### src/rtl/counter_arb_pkg.sv
// -----------------------------------------------------------------------------
// counter_arb_pkg
// Shared definitions for the counter command arbiter:
//   arb_state_e : arbiter FSM state encoding (IDLE, ISSUE, WAIT, RESP)
//   CMD_DECR    : counter direction code for a decrement
//   CMD_INCR    : counter direction code for an increment
// -----------------------------------------------------------------------------
package counter_arb_pkg;

  typedef enum logic [1:0] {
    IDLE  = 2'd0,
    ISSUE = 2'd1,
    WAIT  = 2'd2,
    RESP  = 2'd3
  } arb_state_e;

  localparam logic CMD_DECR = 1'b0;
  localparam logic CMD_INCR = 1'b1;

endpackage : counter_arb_pkg

### src/rtl/rr_pick.sv
// -----------------------------------------------------------------------------
// rr_pick
// Combinational round-robin selector. Picks the first asserted request at or
// after the pointer position, wrapping from N-1 back to 0.
// Ports:
//   req_i  [N-1:0]  request vector
//   ptr_i  [IW-1:0] search start position (always < N)
//   gnt_o  [N-1:0]  one-hot grant (all zero when no request)
//   idx_o  [IW-1:0] index of the granted request
//   any_o           at least one request is asserted
// -----------------------------------------------------------------------------
module rr_pick #(
  parameter int N  = 4,
  parameter int IW = (N > 1) ? $clog2(N) : 1
) (
  input  logic [N-1:0]  req_i,
  input  logic [IW-1:0] ptr_i,
  output logic [N-1:0]  gnt_o,
  output logic [IW-1:0] idx_o,
  output logic          any_o
);

  int            cand_s;
  logic [IW-1:0] cidx_s;
  logic          hit_s;
  logic          found_s;

  // Walk the requests starting at ptr_i; the first hit wins and masks the rest.
  always_comb begin
    gnt_o   = '0;
    idx_o   = '0;
    cand_s  = 0;
    cidx_s  = '0;
    hit_s   = 1'b0;
    found_s = 1'b0;
    for (int i = 0; i < N; i++) begin
      cand_s         = (int'(ptr_i) + i) % N;
      cidx_s         = IW'(cand_s);
      hit_s          = ~found_s & req_i[cidx_s];
      gnt_o[cidx_s]  = gnt_o[cidx_s] | hit_s;
      idx_o          = hit_s ? cidx_s : idx_o;
      found_s        = found_s | hit_s;
    end
  end

  assign any_o = |req_i;

endmodule : rr_pick

### src/rtl/counter_arbiter.sv
// -----------------------------------------------------------------------------
// counter_arbiter
// Round-robin arbiter sharing one up/down counter between NUM_REQ requesters.
// A granted command is issued as a one-cycle cnt_valid strobe, the counter's
// error flag is sampled ERR_LAT cycles later and returned with the requester
// ID as a one-cycle response. Failed commands are counted (saturating).
// Ports:
//   clk        clock, rising edge
//   rst        asynchronous active-low reset
//   req_valid  per-requester command request
//   req_dir    per-requester direction (1 = increment, 0 = decrement)
//   req_ready  one-hot accept, combinational, only in IDLE
//   cnt_valid  command strobe to the counter
//   cnt_in     command direction to the counter (0 when cnt_valid is low)
//   cnt_err    error flag from the counter
//   rsp_valid  one-cycle response strobe
//   rsp_id     requester index of the response (0 when rsp_valid is low)
//   rsp_err    response error flag (0 when rsp_valid is low)
//   busy       high whenever the FSM is not in IDLE
//   err_clr    synchronous clear of err_count (wins over an increment)
//   err_count  saturating count of failed responses
// -----------------------------------------------------------------------------
module counter_arbiter
  import counter_arb_pkg::*;
#(
  parameter int NUM_REQ   = 4,
  parameter int ERR_LAT   = 1,
  parameter int ERR_CNT_W = 8,
  localparam int IDW      = $clog2(NUM_REQ)
) (
  input  logic                 clk,
  input  logic                 rst,
  input  logic [NUM_REQ-1:0]   req_valid,
  input  logic [NUM_REQ-1:0]   req_dir,
  output logic [NUM_REQ-1:0]   req_ready,
  output logic                 cnt_valid,
  output logic                 cnt_in,
  input  logic                 cnt_err,
  output logic                 rsp_valid,
  output logic [IDW-1:0]       rsp_id,
  output logic                 rsp_err,
  output logic                 busy,
  input  logic                 err_clr,
  output logic [ERR_CNT_W-1:0] err_count
);

  // Down-counter wide enough to hold ERR_LAT-1.
  localparam int WCW = (ERR_LAT > 1) ? $clog2(ERR_LAT) : 1;

  arb_state_e           state_q, state_d;
  logic [IDW-1:0]       ptr_q, ptr_d;
  logic [IDW-1:0]       gid_q, gid_d;
  logic                 dir_q, dir_d;
  logic [WCW-1:0]       wait_q, wait_d;
  logic [ERR_CNT_W-1:0] err_q, err_d;

  logic                 cnt_valid_q, cnt_valid_d;
  logic                 cnt_in_q, cnt_in_d;
  logic                 rsp_valid_q, rsp_valid_d;
  logic [IDW-1:0]       rsp_id_q, rsp_id_d;
  logic                 rsp_err_q, rsp_err_d;
  logic                 busy_q, busy_d;

  logic [NUM_REQ-1:0]   pick_gnt_s;
  logic [IDW-1:0]       pick_idx_s;
  logic                 pick_any_s;

  rr_pick #(
    .N  (NUM_REQ),
    .IW (IDW)
  ) u_rr_pick (
    .req_i (req_valid),
    .ptr_i (ptr_q),
    .gnt_o (pick_gnt_s),
    .idx_o (pick_idx_s),
    .any_o (pick_any_s)
  );

  // FSM next state, command latches, wait counter and combinational accept.
  always_comb begin
    state_d   = state_q;
    ptr_d     = ptr_q;
    gid_d     = gid_q;
    dir_d     = dir_q;
    wait_d    = wait_q;
    rsp_err_d = 1'b0;
    req_ready = '0;

    case (state_q)
      IDLE: begin
        // Gating with rst keeps req_ready low while reset is held.
        if (rst && pick_any_s) begin
          req_ready = pick_gnt_s;
          gid_d     = pick_idx_s;
          dir_d     = req_dir[pick_idx_s] ? CMD_INCR : CMD_DECR;
          ptr_d     = (pick_idx_s == IDW'(NUM_REQ - 1)) ? '0 : pick_idx_s + IDW'(1);
          state_d   = ISSUE;
        end else begin
          req_ready = '0;
        end
      end
      ISSUE: begin
        wait_d  = WCW'(ERR_LAT - 1);
        state_d = WAIT;
      end
      WAIT: begin
        // cnt_err is only looked at in the final WAIT cycle.
        if (wait_q == '0) begin
          rsp_err_d = cnt_err;
          state_d   = RESP;
        end else begin
          wait_d = wait_q - WCW'(1);
        end
      end
      RESP: begin
        state_d = IDLE;
      end
      default: begin
        state_d = IDLE;
      end
    endcase
  end

  // Output register next values: strobes follow the upcoming state and the
  // qualified fields are forced to 0 whenever their strobe is low.
  always_comb begin
    cnt_valid_d = (state_d == ISSUE);
    cnt_in_d    = (state_d == ISSUE) ? dir_d : CMD_DECR;
    rsp_valid_d = (state_d == RESP);
    rsp_id_d    = (state_d == RESP) ? gid_q : '0;
    busy_d      = (state_d != IDLE);
    if (err_clr) begin
      err_d = '0;
    end else if (rsp_valid_q && rsp_err_q && (err_q != '1)) begin
      err_d = err_q + ERR_CNT_W'(1);
    end else begin
      err_d = err_q;
    end
  end

  // State, latches and registered outputs; reset aborts any command in flight.
  always_ff @(posedge clk or negedge rst) begin
    if (!rst) begin
      state_q     <= IDLE;
      ptr_q       <= '0;
      gid_q       <= '0;
      dir_q       <= CMD_DECR;
      wait_q      <= '0;
      err_q       <= '0;
      cnt_valid_q <= 1'b0;
      cnt_in_q    <= 1'b0;
      rsp_valid_q <= 1'b0;
      rsp_id_q    <= '0;
      rsp_err_q   <= 1'b0;
      busy_q      <= 1'b0;
    end else begin
      state_q     <= state_d;
      ptr_q       <= ptr_d;
      gid_q       <= gid_d;
      dir_q       <= dir_d;
      wait_q      <= wait_d;
      err_q       <= err_d;
      cnt_valid_q <= cnt_valid_d;
      cnt_in_q    <= cnt_in_d;
      rsp_valid_q <= rsp_valid_d;
      rsp_id_q    <= rsp_id_d;
      rsp_err_q   <= rsp_err_d;
      busy_q      <= busy_d;
    end
  end

  assign cnt_valid = cnt_valid_q;
  assign cnt_in    = cnt_in_q;
  assign rsp_valid = rsp_valid_q;
  assign rsp_id    = rsp_id_q;
  assign rsp_err   = rsp_err_q;
  assign busy      = busy_q;
  assign err_count = err_q;

endmodule : counter_arbiter

### config.mk
export PLATFORM = asap7
export DESIGN_NAME = counter_arbiter
export DESIGN_NICKNAME = d
export VERILOG_FILES = /design/src/rtl/counter_arb_pkg.sv /design/src/rtl/rr_pick.sv /design/src/rtl/counter_arbiter.sv
export SDC_FILE = /design/constraint.sdc
export NUM_CORES = 1
export LEC_CHECK = 0
export ABC_CLOCK_PERIOD_IN_PS = 240
export BUFFER_PORTS_ARGS = -buffer_cell BUFx2_ASAP7_75t_R
export CAP_MARGIN = 25
export CORE_MARGIN = 1
export CORE_UTILIZATION = 40
export CORNER = BC
export CTS_CLUSTER_DIAMETER = 20
export DETAILED_ROUTE_END_ITERATION = 12
export PLACE_DENSITY_LB_ADDON = 0.08
export SYNTH_ARGS = -nofsm -noshare
export SYNTH_HDL_FRONTEND = slang
export SYNTH_HIERARCHICAL = 1
export SYNTH_MINIMUM_KEEP_SIZE = 0
export SYNTH_SLANG_ARGS = --single-unit
### constraint.sdc
# times in ps, capacitances in fF
create_clock -name clk -period 240 [get_ports clk]
set_input_delay 24 -clock clk [delete_from_list [all_inputs] [get_ports clk]]
set_output_delay 24 -clock clk [all_outputs]
set_load 1 [all_outputs]
======== After elaboration in Yosys (flattened, before gate mapping) ========
Index checks and enable logic that the tools add are counted.
storage, ports and cells
  memory bits (read-only) ................. 0
  memories kept ........................... 0
  word-level logic and storage cells ...... 110
  bits in registers ....................... 23
  output and inout bits ................... 19
  bits of input ports ..................... 12
  latch bits .............................. 0
  bits in writable memories ............... 0
operators by class
  order comparisons ....................... 9
  divide/modulo/power cells ............... 0
  mux-type cells .......................... 50
  bitwise operators ....................... 13
  equality and inequality tests ........... 7
  shift-type cells ........................ 0
  multiply operators ...................... 0
  reduce and logical (&&, ||, !) cells .... 13
  $add $sub $neg .......................... 6
operators by type and width
  cell                                                         count
  2-to-1 mux 1 bit                                             20
  binary-select mux 1 bit (select 2 bit)                       9
  2-to-1 mux 2 bit                                             8
  2-to-1 mux 8 bit                                             2
  less-than comparator 2 x 3 -> 1 bit (second input constant)  5
  bitwise mux 4 bit                                            3
  adder 8 x 1 -> 8 bit (second input constant)                 1
  demux 1 bit (select 2 bit)                                   4
  equality test 2 bit (second input constant)                  4
  >= comparator 2 x 1 -> 1 bit (second input constant)         4
  2-to-1 mux 4 bit                                             2
  != test 8 bit (second input constant)                        1
  one-hot mux 2 bit (4 select lines)                           1
  logical AND 1 bit                                            7
  bitwise OR 1 bit                                             6
  nonzero test 2 bit                                           3
  adder 2 x 1 -> 2 bit (second input constant)                 2
  adder 2 bit (second input constant)                          2
  AND 4 bit                                                    1
  equality test 2 x 1 -> 1 bit (second input constant)         2
  OR reduction 4 bit                                           1
  AND 1 bit                                                    3
  NOT 1 bit                                                    3
  zero test 2 bit                                              1
  other kinds (3)                                              3

======== Longest topological paths before layout ========
Gate-level depths: netlist (run 1).
  word-level depth ........................ 19
  depth in mapped cells ................... 9
  gate-level depth less buffers ........... 8

======== Cells and area by module ========
The synthesis (run 1) kept the hierarchy.
modules (own cells, without submodules)
  module           cells each  area an instance (um2)  instances
  counter_arbiter  100         14.449                  1
  rr_pick          34          3.601                   1

======== Worst setup path before layout (run 1) ========
Ideal clock, no wire load.
  path type ............................... register to register
  start point ............................. register ptr_q[1]
  end point ............................... register cnt_in_q (netlist: cnt_in)
  arrival ................................. 172.2 ps
  cell stages (with the launch flop) ...... 10
  slack ................................... 53.0 ps
  cell sequence ........................... DFFASRHQNx1 -> INVx1 -> BUFx6f -> AO21x1 -> AO21x1 -> AOI22x1 -> NAND2x1 -> OA211x2 -> INVx1 -> OA211x2
between the ends
  longest elaborated chain between the ends .. 17
  elaborated cells on any way between the ends .. 29
  those cells by class .................... add/sub (3); mux (18); bitwise (8)
RTL lines
  item                                                                            RTL line                      RTL
  from (decl)                                                                     counter_arbiter.sv:51         logic [IDW-1:0] ptr_q, ptr_d;
  from (signal assigned)                                                          counter_arbiter.sv:158        ptr_q <= ptr_d;
  adder 2 x 1 -> 2 bit or binary-select mux 1 bit (select 2 bit) (tied branches)  rr_pick.sv:37, rr_pick.sv:39
  binary-select mux 1 bit (select 2 bit) or 2-to-1 mux 1 bit (tied branches)      rr_pick.sv:39                 hit_s = ~found_s & req_i[cidx_s];
  2-to-1 mux 1 bit (implied by the code) or NOT 1 bit (tied branches)             rr_pick.sv:39
  AND 1 bit                                                                       rr_pick.sv:39
  bitwise OR 1 bit                                                                rr_pick.sv:42                 found_s = found_s | hit_s;
  NOT 1 bit                                                                       rr_pick.sv:39
  AND 1 bit                                                                       rr_pick.sv:39
  bitwise OR 1 bit                                                                rr_pick.sv:42
  [3 not listed]                                                                  --
  net pick_idx_s[1]                                                               counter_arbiter.sv:65         logic [IDW-1:0] pick_idx_s;
  binary-select mux 1 bit (select 2 bit) (*)                                      counter_arbiter.sv:95         dir_d = req_dir[pick_idx_s] ? CMD_INCR : CMD_DECR;
  2-to-1 mux 1 bit (implied by the code) (*)                                      counter_arbiter.sv:95
  2-to-1 mux 1 bit (*)                                                            counter_arbiter.sv:95
  2-to-1 mux 1 bit (*)                                                            counter_arbiter.sv:92         if (rst && pick_any_s) begin
  2-to-1 mux 1 bit (*)                                                            counter_arbiter.sv:89         case (state_q)
  2-to-1 mux 1 bit (*)                                                            counter_arbiter.sv:128        cnt_in_d = (state_d == ISSUE) ? dir_d : CMD_DECR;
  net cnt_in_d                                                                    counter_arbiter.sv:58         logic cnt_in_q, cnt_in_d;
  to (signal assigned)                                                            counter_arbiter.sv:164        cnt_in_q <= cnt_in_d;
  to (decl)                                                                       counter_arbiter.sv:58
Mark *: on every way through the listed nets, which the timed path passes. The rest lies on a longest branch. The select of a mux whose other input is x is not followed.
A chain may end at the register's enable or synchronous reset.

======== Worst setup path in the final report (run 1) ========
  start point ............................. register ptr_q[0]
  end point ............................... output port req_ready[2]
between the ends
  longest elaborated chain between the ends .. 19
  elaborated cells on any way between the ends .. 57
  those cells by class .................... add/sub (3); order compare (8); mux (29); bitwise (13); reduce/logical (4)
RTL lines
  item                                                                                                       RTL line               RTL
  less-than comparator 2 x 3 -> 1 bit (implied by the code) or >= comparator 2 x 1 -> 1 bit (tied branches)  rr_pick.sv:40          gnt_o[cidx_s] = gnt_o[cidx_s] | hit_s;
  logical AND 1 bit (implied by the code)                                                                    rr_pick.sv:40
  2-to-1 mux 1 bit (implied by the code)                                                                     rr_pick.sv:40
  demux 1 bit (select 2 bit)                                                                                 rr_pick.sv:40
  AND 4 bit (no line)                                                                                        --
  binary-select mux 1 bit (select 2 bit)                                                                     rr_pick.sv:40
  2-to-1 mux 1 bit (implied by the code)                                                                     rr_pick.sv:40
  bitwise OR 1 bit                                                                                           rr_pick.sv:40
  [4 not listed]                                                                                             --
  bitwise mux 4 bit                                                                                          rr_pick.sv:40
  binary-select mux 1 bit (select 2 bit)                                                                     rr_pick.sv:40
  2-to-1 mux 1 bit (implied by the code)                                                                     rr_pick.sv:40
  bitwise OR 1 bit                                                                                           rr_pick.sv:40
  bitwise mux 4 bit (*)                                                                                      rr_pick.sv:40
  net pick_gnt_s[2]                                                                                          counter_arbiter.sv:64  logic [NUM_REQ-1:0] pick_gnt_s;
  2-to-1 mux 4 bit (*)                                                                                       counter_arbiter.sv:92
  2-to-1 mux 4 bit (*)                                                                                       counter_arbiter.sv:89
  to (decl)                                                                                                  counter_arbiter.sv:35  output logic [NUM_REQ-1:0] req_ready,
Marked as above.

==> results of run 1 <==
## what timing repair did
action | 4_1_cts | 5_1_grt
resized for setup | 0 | 1
setup endpoints to repair | 0 | 1
endpoints found under the hold margin | 1 | 0
hold buffers | 1 | 0
## final cells by class
type / instances / area [µm²]
fill: 260 / 20.6
multi-input combinational: 78 / 8.05
sequential: 21 / 7.96
timing repair buffer: 32 / 2.35
tap: 48 / 1.40
inverter: 29 / 1.36
tie: 21 / 0.919
clock buffer: 4 / 0.452
## worst max-delay path, stage by stage (launching register included)
cell and delay (ps):
DFFASRHQNx1 43, INVx1 24, INVx1 17, OA22x2 21, OAI22x1 8, AND2x2 17
AND2x2 14, BUFx2 13
## power by group
part	switching [mW]	internal, mW	total [mW]
Combinational	0.117	0.118	0.234
Sequential	0.0258	0.156	0.182
Clock	0.0413	0.0452	0.0865
Total	0.184	0.319	0.502
## synth_stat cells
cell	instances
AND4x1	2
OA211x2	8
NOR2x1	6
OA21x2	3
DFFASRHQNx1	21
OA221x2	1
AO21x1	12
XNOR2x2	1
OAI21x1	4
BUFx2	1
OAI22x1	1
AOI22x1	1
INVx2	1
NAND2x1	9
AND2x2	7
XOR2x2	1
OR3x1	5
AO22x2	1
OR2x2	3
OA22x2	1
OR2x4	1
INVx1	27
AND3x1	3
OR5x1	1
OR4x1	3
TIEHIx1	1
BUFx6f	4
INVx5	1
NAND2x2	1
AND2x4	1
AOI21x1	2
## per-layer routing
layer	share of wire [%]	up-vias	GRT usage (%)
M7	0	-	0
M6	0	0	0
M5	4.2	0	2.36
M4	6.4	16	1.45
M3	53	52	10.7
M2	36	688	11.2
M1	-	516	-
## registers in the layout, indices dropped and copies added, names as in the netlist
signal     cells
ptr_q          2
rsp_err        1
rsp_valid      1
cnt_in         1
rsp_id         2
cnt_valid      1
gid_q          2
state_q        2
busy           1
err_count      8
## worst max-delay path by stage
stage / to / cells past startpoint
finish: req_ready[2] / 7
global route: req_ready[2] / 7
CTS: req_ready[0] / 7
detailed placement: ptr_q[1] / 8
global placement: cnt_in / 8
floorplan: cnt_in / 9
## cell families after synthesis
kind of cell	share of synthesized area, %
other cells	0.242
buf+inv	11.1
flops	44.1
simple gates	21.7
xor+xnor	1.78
compound gates	21.1
## placed cells by master (no fill, tap or decap), types with 2 or more instances in the layout
master       instances
AND4x1               2
AND2x2               7
AND3x1               3
INVx1               26
OA211x2              8
TIEHIx1             21
OAI21x1              4
DFFASRHQNx1         21
OR2x2                3
AO21x1              12
OR3x1                5
BUFx2               34
OR4x1                3
OA21x2               3
NOR2x1               6
AOI21x1              2
INVx2                2
NAND2x1              9
## stage by stage
step                      util (%)  setup WS (ps)  instance area (µm²)
final                         52.2           22.0                 22.5
after global placement        51.0           33.5                 21.9
after global routing          52.2           13.6                 22.5
after floorplan                  -           53.0                 18.9
after CTS                     52.2           6.35                 22.5
after detailed placement      51.0           30.1                 21.9
==> qor.csv, run 1 <==
stage;metric;value;unit
outcome;status;finished clean;
logic_synthesis;synth_seq_cells;21;
logic_synthesis;yosysSeqAreaShare;44.1;%
grt;grt_start_max_net_pins;22;
logic_synthesis;synth_area_leader_cell;DFFASRHQNx1;
final_layout;num_antenna_cells;0;
timing;skew;2.61;ps
drt;m3_wirelength;165;µm
final_layout;nNetsFinal;198;
clocking;cts_max_path_buffers;2;
timing;hold_viol;0;
clocking;root_buffer;BUFx2;
power_and_ir_drop;total_power;0.502;mW
final_layout;layout-drive-gt1-share;36.8;%
timing;rsz0062_at_grt;false;
drt;via_count;1272;
power_and_ir_drop;ir_drop;3690;µV
critical_path;r2r_cells;8;
logic_synthesis;synthCells;134;
timing;setup_viol;0;
logic_synthesis;syn_area;18.1;µm²
run;max-cap-violations;0;
placement;port_buffers;30;
grt;grt.total_usage;5.29;%
timing;fin_crit_sh;90.9;%
logic_synthesis;synth_area_leaders;DFFASRHQNx1 (44%), INVx1 (6.5%), AO21x1 (5.8%);
critical_path;rrSetupSlack;41;ps
drt;drt_first_pass_iters;3;
drt;wl_m4;20;µm
power_and_ir_drop;power.leakage;10.6;nW
drt;wl_per_cell;1.34;µm
timing;timing.fmax;4590;MHz
timing;hold_ws;2.42;ps
clocking;post-cts-setup-buffers;0;
die;start_util;41.9;%
drt;vias_per_cell;5.46;
clocking;clkSlewWorstSetupHoldPaths;26;ps
final_layout;syn_to_final_growth;24.6;%
clocking;clk_latency;35;ps
critical_path;critPathKind;flop to output pin;
critical_path;timing.rr.end;cnt_in;
drt;antenna_left;0;
die;die_area;76.0;µm²
die;die_w;8.72;µm
final_layout;fin_cells;233;
clocking;cts_tree;done;
critical_path;worst-path-max-fanout;8;
critical_path;rr_startpoint;ptr_q[1];
drt;drtIter0Drc;28;
critical_path;cp-end-kind;output pin;
timing;slew_violations;0;
die;core;43.0;µm²
clocking;htreeDepth;1;
timing;tightest_slew;84.4;ps
logic_synthesis;synth.distinct_cells;31;
die;io_pins;31;
hold_path;worstHoldPathType;input port to asynchronous set/reset pin;
clocking;clkSinkCount;21;
placement;dp_hpwl;250;µm
critical_path;critPathRequiredTime;216;ps
timing;slew_headroom;73.6;%
drt;drc;0;
placement;gp_routability_congestion;0.507;
grt;grt_pass1_vias;1180;
drt;drt_wl_total;313;µm
timing;fin_crit;218;ps
logic_synthesis;yosysWarnings;33;
drt;wl_m2;114;µm
timing;fin_tns_setup;0;ps
clocking;cts_buffers;3;
critical_path;worst_setup_path_start_kind;flop;
logic_synthesis;yosys.area.top_type_share;44.1;%
logic_synthesis;syn_avg_cell_area;0.135;µm²
grt;grt_overflow;0;
grt;grt_pass1_wl;521;µm
die;fp.dieH;8.72;µm
die;core.rowCount;24;
power_and_ir_drop;powerDensity;22300;nW/µm²
critical_path;critPathLaunch;ptr_q[0];
placement;placedCellCount;228;
critical_path;worstPathArrival;194;ps
Note: power is estimated with default switching activity, not from simulation.
==> inputs of run 2 (changes only) <==
--- a/config.mk
+++ b/config.mk
@@ -9,10 +9,11 @@
 export BUFFER_PORTS_ARGS = -buffer_cell BUFx2_ASAP7_75t_R
 export CAP_MARGIN = 25
 export CORE_MARGIN = 1
-export CORE_UTILIZATION = 40
+export CORE_UTILIZATION = 54
 export CORNER = BC
 export CTS_CLUSTER_DIAMETER = 20
 export DETAILED_ROUTE_END_ITERATION = 12
+export HOLD_SLACK_MARGIN = 5.0
 export PLACE_DENSITY_LB_ADDON = 0.08
 export SYNTH_ARGS = -nofsm -noshare
 export SYNTH_HDL_FRONTEND = slang
==> run 2 against run 1 <==
Effect of this change:
- routed wire length grew 0.96%
- final cell count is 1.3% lower
- largest power group unchanged
- hold slack improved by 9.0 ps
==> qor.csv, run 2 (same netlist as run 1, synthesis figures left out) <==
stage;metric;value;unit;change
final_layout;fin_util;69.0;%;+17 points
outcome;status;finished clean;;
critical_path;critPathRequiredTime;216;ps;about the same
final_layout;multi_input_area;8.05;µm²;unchanged
timing;setup_ws;19.1;ps;-2.87 ps
grt;grt_overflow;0;;unchanged
drt;drc;0;;unchanged
final_layout;largest_register_ffs;8;;unchanged
critical_path;worst-path-max-fanout;8;;unchanged
clocking;cts_max_path_buffers;2;;unchanged
clocking;clkSinkCount;21;;unchanged
final_layout;syn_to_final_growth;24.0;%;
power_and_ir_drop;pwr-share-comb;49.1;%;+2.5 points
die;fp.dieH;7.78;µm;-11%
die;die_w;7.78;µm;-11%
power_and_ir_drop;clkPwrFrac;13.3;%;-3.9 points
clocking;cts_tree;done;;
final_layout;fin_cells;230;;-1.3%
placement;place_ws;28.5;ps;-1.63 ps
die;core.rowCount;21;;-13%
placement;port_buffers;30;;unchanged
clocking;root_buffer;BUFx2;;
timing;skew;3.48;ps;+0.869 ps
final_layout;fillers;193;;-26%
run;max-cap-violations;0;;unchanged
die;die_area;60.5;µm²;-20%
power_and_ir_drop;ir_drop;9990;µV;+170%
drt;drt_wl_total;316;µm;+0.96%
drt;wl_per_cell;1.37;µm;+2.3%
critical_path;worst_setup_path_start_kind;flop;;
power_and_ir_drop;power.leakage;10.6;nW;-0.31%
drt;vias_per_cell;5.76;;+5.5%
final_layout;num_antenna_cells;0;;unchanged
grt;grt.total_usage;6.88;%;+1.6 points
critical_path;worstPathArrival;197;ps;+3 ps
die;start_util;55.6;%;+14 points
hold_path;worstHoldPathType;input port to asynchronous set/reset pin;;
timing;fin_crit;221;ps;+2.87 ps
critical_path;cp-end-kind;output pin;;
timing;tightest_slew;86.9;ps;+2.54 ps
grt;grt_pass1_wl;532;µm;+2.1%
critical_path;r2r_cells;8;;unchanged
die;io_pins;31;;unchanged
drt;antenna_left;0;;unchanged
power_and_ir_drop;power.share.switching;39.2;%;+2.7 points
critical_path;critPathKind;flop to output pin;;
final_layout;layout_commonest_cell;BUFx2;;
timing;hold_viol;0;;unchanged
drt;drt_first_pass_iters;2;;-1
final_layout;seq_area;7.96;µm²;unchanged
clocking;htreeDepth;1;;unchanged
timing;fin_tns_setup;0;ps;unchanged
placement;gp_routability_congestion;0.510;;+0.73%
timing;rsz0062_at_grt;false;;
clocking;clk_latency;36;ps;about the same
power_and_ir_drop;pwr-share-seq;37.6;%;+1.4 points
final_layout;nNetsFinal;201;;+1.5%
placement;dp_hpwl;255;µm;+1.8%
timing;slew_headroom;72.8;%;-0.80 points
timing;hold_ws;11.5;ps;+9.04 ps
clocking;cts_buffers;3;;unchanged
clocking;clkSlewWorstSetupHoldPaths;29;ps;+3 ps
drt;via_count;1325;;+4.2%
final_layout;most-common-layout-cells;BUFx2 (37), INVx1 (26), DFFASRHQNx1 (21), TIEHIx1 (21), AO21x1 (12);;
placement;placedCellCount;222;;-2.6%
timing;setup_viol;0;;unchanged
final_layout;layout-drive-gt1-share;37.8;%;+1.0 points
power_and_ir_drop;powerDensity;21600;nW/µm²;-3.2%
timing;timing.fmax;4530;MHz;-1.3%
die;core;32.5;µm²;-25%
grt;grt_start_max_net_pins;22;;unchanged
timing;slew_violations;0;;unchanged
grt;grt_pass1_vias;1309;;+11%
timing;fin_crit_sh;92.0;%;+1.2 points
drt;drtIter0Drc;40;;+43%
power_and_ir_drop;intPower;0.295;mW;-7.6%
power_and_ir_drop;p_switching;0.190;mW;+3.4%
## run 2: changes by cell type in the layout (fill, tap and decap cells not counted)
cell | before | now
BUFx12 | 1 | 0
BUFx2 | 34 | 37
INVx4 | 0 | 1
## run 2: worst paths after layout
kind | start | endpoint | slack [ps]
min reg2reg | gid_q[1] | rsp_id[1] | 41
max | ptr_q[0] | req_ready[2] | 19
min in group clk | err_clr | err_count[2] | 13
min | rst | err_count[6] | 11
max in group asynchronous | rst | err_count[3] | 213
max reg2reg | ptr_q[1] | cnt_in | 39
## run 2: power by group through the flow
stage | Clock, mW | Sequential [mW] | Combinational, mW
floorplan | 0 | 0.182 | 0.205
global placement | 0 | 0.184 | 0.235
detailed placement | 0 | 0.185 | 0.237
CTS | 0.0642 | 0.181 | 0.239
global route | 0.0682 | 0.184 | 0.250
finish | 0.0642 | 0.182 | 0.238
## run 2: timing repair
| item | CTS | global route |
|---|---|---|
| setup buffers | 0 | 0 |
| hold endpoints to repair | 23 | 1 |
| resized for setup | 0 | 1 |
| setup endpoints to repair | 0 | 1 |
| hold buffers | 3 | 1 |
## run 2: metrics by stage
stage | total power, mW | cell area, µm²
global placement | 0.419 | 21.8
CTS | 0.485 | 22.3
global route | 0.502 | 22.4
floorplan | 0.387 | 18.9
detailed placement | 0.423 | 21.8
finish | 0.484 | 22.4
## run 2: area by class of cell
cell class | count | area share, %
tap | 42 | 5.47
clock inverter | 1 | 0.391
timing repair buffer | 35 | 11.5
multi-input combinational | 78 | 36.0
sequential | 21 | 35.6
inverter | 29 | 6.06
tie | 21 | 4.10
clock buffer | 3 | 0.977
## run 2: per-layer routing
metal	vias to the layer above	GRT usage (%)	wire, µm
M6	0	0	0
M5	0	2.98	17
M3	54	15.9	170
M4	19	2.10	24
M7	-	0	0
M2	730	12.5	104
M1	522	-	-
## run 2: critical path, stage by stage, from the launching register on
cell and delay, ps:
DFFASRHQNx1 44, INVx1 24, INVx1 17, OA22x2 21, OAI22x1 9, AND2x2 18, AND2x2 13, BUFx2 13
==> inputs of run 3 (changes only) <==
--- a/config.mk
+++ b/config.mk
@@ -5,14 +5,16 @@
 export SDC_FILE = /design/constraint.sdc
 export NUM_CORES = 1
 export LEC_CHECK = 0
+export ABC_AREA = 1
 export ABC_CLOCK_PERIOD_IN_PS = 240
-export BUFFER_PORTS_ARGS = -buffer_cell BUFx2_ASAP7_75t_R
+export BUFFER_PORTS_ARGS = -buffer_cell BUFx4_ASAP7_75t_R
 export CAP_MARGIN = 25
 export CORE_MARGIN = 1
-export CORE_UTILIZATION = 54
+export CORE_UTILIZATION = 57
 export CORNER = BC
 export CTS_CLUSTER_DIAMETER = 20
 export DETAILED_ROUTE_END_ITERATION = 12
+export GPL_TIMING_DRIVEN = 0
 export HOLD_SLACK_MARGIN = 5.0
 export PLACE_DENSITY_LB_ADDON = 0.08
 export SYNTH_ARGS = -nofsm -noshare
==> run 3 against run 2 <==
Effect of this change:
- the run now ends with negative setup slack unresolved
- synthesized cell count rose by 51%
- via count up 37%
- area after synthesis increased by 43%
- global-route usage grew 0.57 points
- core utilization grew 9.4 points
- flip-flop and latch count unchanged
- first-iteration DRC count shrank 65%
- clock power down 3.3%
- routed wire length rose by 39%
- critical path depth grew 4
- die area grew 26%
- highest routed layer unchanged
==> qor.csv, run 3 <==
stage;metric;value;unit;change
critical_path;worst-path-max-fanout;7;;-1
grt;grt_overflow;0;;unchanged
outcome;failed_checks;negative setup slack;;
timing;timing.fmax;3740;MHz;-17%
critical_path;critPathRequiredTime;216;ps;about the same
hold_path;min_path_cells;3;;
timing;slew_violations;0;;unchanged
drt;m3_wirelength;228;µm;+34%
power_and_ir_drop;ir_drop;7230;µV;-28%
critical_path;crit_path_top_delay_cell;DFFASRHQNx1;;
logic_synthesis;syn_area;25.9;µm²;+43%
grt;grt_pass1_wl;738;µm;+39%
die;die_area;76.4;µm²;+26%
timing;tightest_slew;85.4;ps;-1.46 ps
die;io_pins;31;;unchanged
timing;skew;2.90;ps;-0.577 ps
power_and_ir_drop;power.leakage;19.7;nW;+86%
logic_synthesis;yosysWarnings;33;;unchanged
logic_synthesis;yosysMostFrequentCell;INVx1;;
final_layout;num_antenna_cells;0;;unchanged
drt;drtIter0Drc;14;;-65%
critical_path;slowest_delay;45;ps;+2 ps
timing;hold_ws;8.58;ps;-2.88 ps
die;fp.dieH;8.74;µm;+12%
logic_synthesis;synth_ff_type;DFFASRHQNx1;;
grt;grt_pass1_vias;1685;;+29%
clocking;clkSlewWorstSetupHoldPaths;26;ps;-3 ps
logic_synthesis;syn_avg_cell_area;0.128;µm²;-5.3%
final_layout;syn_to_final_growth;31.3;%;
clocking;clkSinkCount;21;;unchanged
logic_synthesis;synthCells;203;;+51%
critical_path;path_cells;INVx2 -> BUFx6f -> BUFx12f -> OAI21x1 -> NOR2x2 -> NOR2x2 -> NAND2x2 -> OR3x1 -> AOI21x1 -> AND2x2 -> BUFx6f;;
timing;fin_crit_sh;111;%;+19 points
die;start_util;59.7;%;+4.1 points
placement;place_ws;-12.1;ps;-40.6 ps
final_layout;largest_register_ffs;8;;unchanged
die;core.rowCount;24;;+14%
critical_path;critPathKind;flop to output pin;;
final_layout;most-common-layout-cells;INVx1 (31), BUFx4 (26), DFFASRHQNx1 (21), TIEHIx1 (21), NAND2x1 (19);;
clocking;cts_max_path_buffers;2;;unchanged
placement;post_dp_cell_area;31.4;µm²;+44%
logic_synthesis;synth_common_cells;INVx1 (34), NAND2x1 (23), DFFASRHQNx1 (21);;
timing;setup_ws;-27.1;ps;-46.2 ps
drt;drt_first_pass_iters;4;;+2
critical_path;critPathTopFamily;simple AND/OR/NAND/NOR gates;;
die;core;43.4;µm²;+34%
final_layout;layout_commonest_cell;INVx1;;
grt;grt.total_usage;7.45;%;+0.57 points
logic_synthesis;yosysSeqAreaShare;30.7;%;-13 points
timing;setup_viol;8;;+8
run;max-cap-violations;0;;unchanged
drt;antenna_left;0;;unchanged
final_layout;fillers;237;;+23%
clocking;root_buffer;BUFx2;;
placement;port_buffers;30;;unchanged
critical_path;r2r_cells;15;;+7
timing;hold_viol;0;;unchanged
clocking;cts_buffers;3;;unchanged
timing;rsz0062_at_grt;true;;
critical_path;cp.depth;11;;+4
clocking;cts_tree;done;;
logic_synthesis;yosys.area.top_type_share;30.7;%;-13 points
critical_path;worst_setup_path_start_kind;flop;;
die;die_w;8.74;µm;+12%
critical_path;critPathBufInv;4;;+1
timing;fin_crit;267;ps;+46.2 ps
drt;wl_per_cell;1.35;µm;-1.4%
drt;wl_m4;24;µm;unchanged
drt;drc;0;;unchanged
placement;gp_routability_congestion;0.519;;+1.7%
grt;grt_start_max_net_pins;22;;unchanged
logic_synthesis;async_flop_share;100;%;unchanged
critical_path;cp-end-kind;output pin;;
final_layout;layout-drive-gt1-share;39.5;%;+1.7 points
final_layout;nNetsFinal;289;;+44%
logic_synthesis;synth_area_leaders;DFFASRHQNx1 (31%), NAND2x1 (7.8%), OAI21x1 (7.7%);;
final_layout;fin_area;34.0;µm²;+52%
logic_synthesis;synth.distinct_cells;28;;-9.7%
drt;drt_wl_total;439;µm;+39%
logic_synthesis;synth_area_leader_cell;DFFASRHQNx1;;
hold_path;worstHoldPathType;input port to flop;;
power_and_ir_drop;total_power;1.17;mW;+140%
drt;wl_m2;169;µm;+63%
logic_synthesis;synth_seq_cells;21;;unchanged
clocking;clk_latency;34;ps;about the same
critical_path;worstPathArrival;243;ps;+46 ps
power_and_ir_drop;powerDensity;34500;nW/µm²;+59%
drt;via_count;1809;;+37%
clocking;htreeDepth;1;;unchanged
outcome;status;complete, but fails checks;;
timing;slew_headroom;73.3;%;+0.46 points
drt;vias_per_cell;5.58;;-3.1%
placement;dp_hpwl;341;µm;+34%
-- run 3: worst register-to-register path: stages, from the launching register on --
cell and delay, ps:
DFFASRHQNx1 45, INVx2 9, BUFx6f 18, BUFx12f 18, NAND2x1 8, AOI21x1 17, INVx2 11, NAND2x2 17
NOR2x2 14, BUFx3 16, OAI21x1 6, NAND2x1 8, NAND2x1 17, OA21x2 21, OA21x2 15, OA21x2 15
-- run 3: metrics by stage --
stage                     TNS (ps)  utilization (%)  instances
after floorplan                  0                -        223
after global placement       -16.7             72.4        301
after detailed placement     -18.2             72.4        301
after CTS                     -161             77.9        322
after global routing          -250             78.4        324
final                         -169             78.4        324
-- run 3: cell type report --
cell class	count	area (µm²)	area share [%]
repair buffers	49	4.96	14.6
well taps	48	1.40	4.12
flip-flops and latches	21	7.96	23.4
tie cells	21	0.919	2.70
clock buffers	4	0.292	0.858
inverters	37	1.79	5.27
multi-input cells	138	15.8	46.4
plain buffers	6	0.919	2.70
-- run 3: logic make-up after synthesis --
logic type / after synthesis / synth area share (%)
simple gates: 86 / 36.1
compound gates: 47 / 19.9
buf+inv: 43 / 9.91
flops: 21 / 30.7
xor+xnor: 5 / 3.10
other cells: 1 / 0.169
-- run 3: final timing paths --
path / startpoint / to / slack [ps]
max: ptr_q[0] / req_ready[3] / -27
min: err_clr / err_count[4] / 9
max reg2reg: ptr_q[0] / cnt_in / -24
min reg2reg: gid_q[0] / gid_q[0] / 41
max in group asynchronous: rst / state_q[0] / 200
min in group asynchronous: rst / busy / 24
-- run 3: per-layer routing --
layer,vias up,global-route usage [%],share of wire [%]
M7,-,0,0
M4,16,1.34,5.5
M5,0,2.97,3.9
M2,971,16.4,38
M3,64,15.5,52
M6,0,0,0
M1,758,-,-
-- run 3: power breakdown --
group          total (mW)  internal, mW  switching [mW]
registers           0.189         0.162          0.0275
clock network      0.0621        0.0224          0.0397
logic               0.921         0.428           0.493
-- run 3: what timing repair did --
action | in CTS | in global routing
setup endpoints to repair | 8 | 8
hold buffers | 4 | 0
resized for setup | 16 | 1
setup buffers | 13 | 2
hold endpoints to repair | 23 | 0
pin swaps | 21 | 12
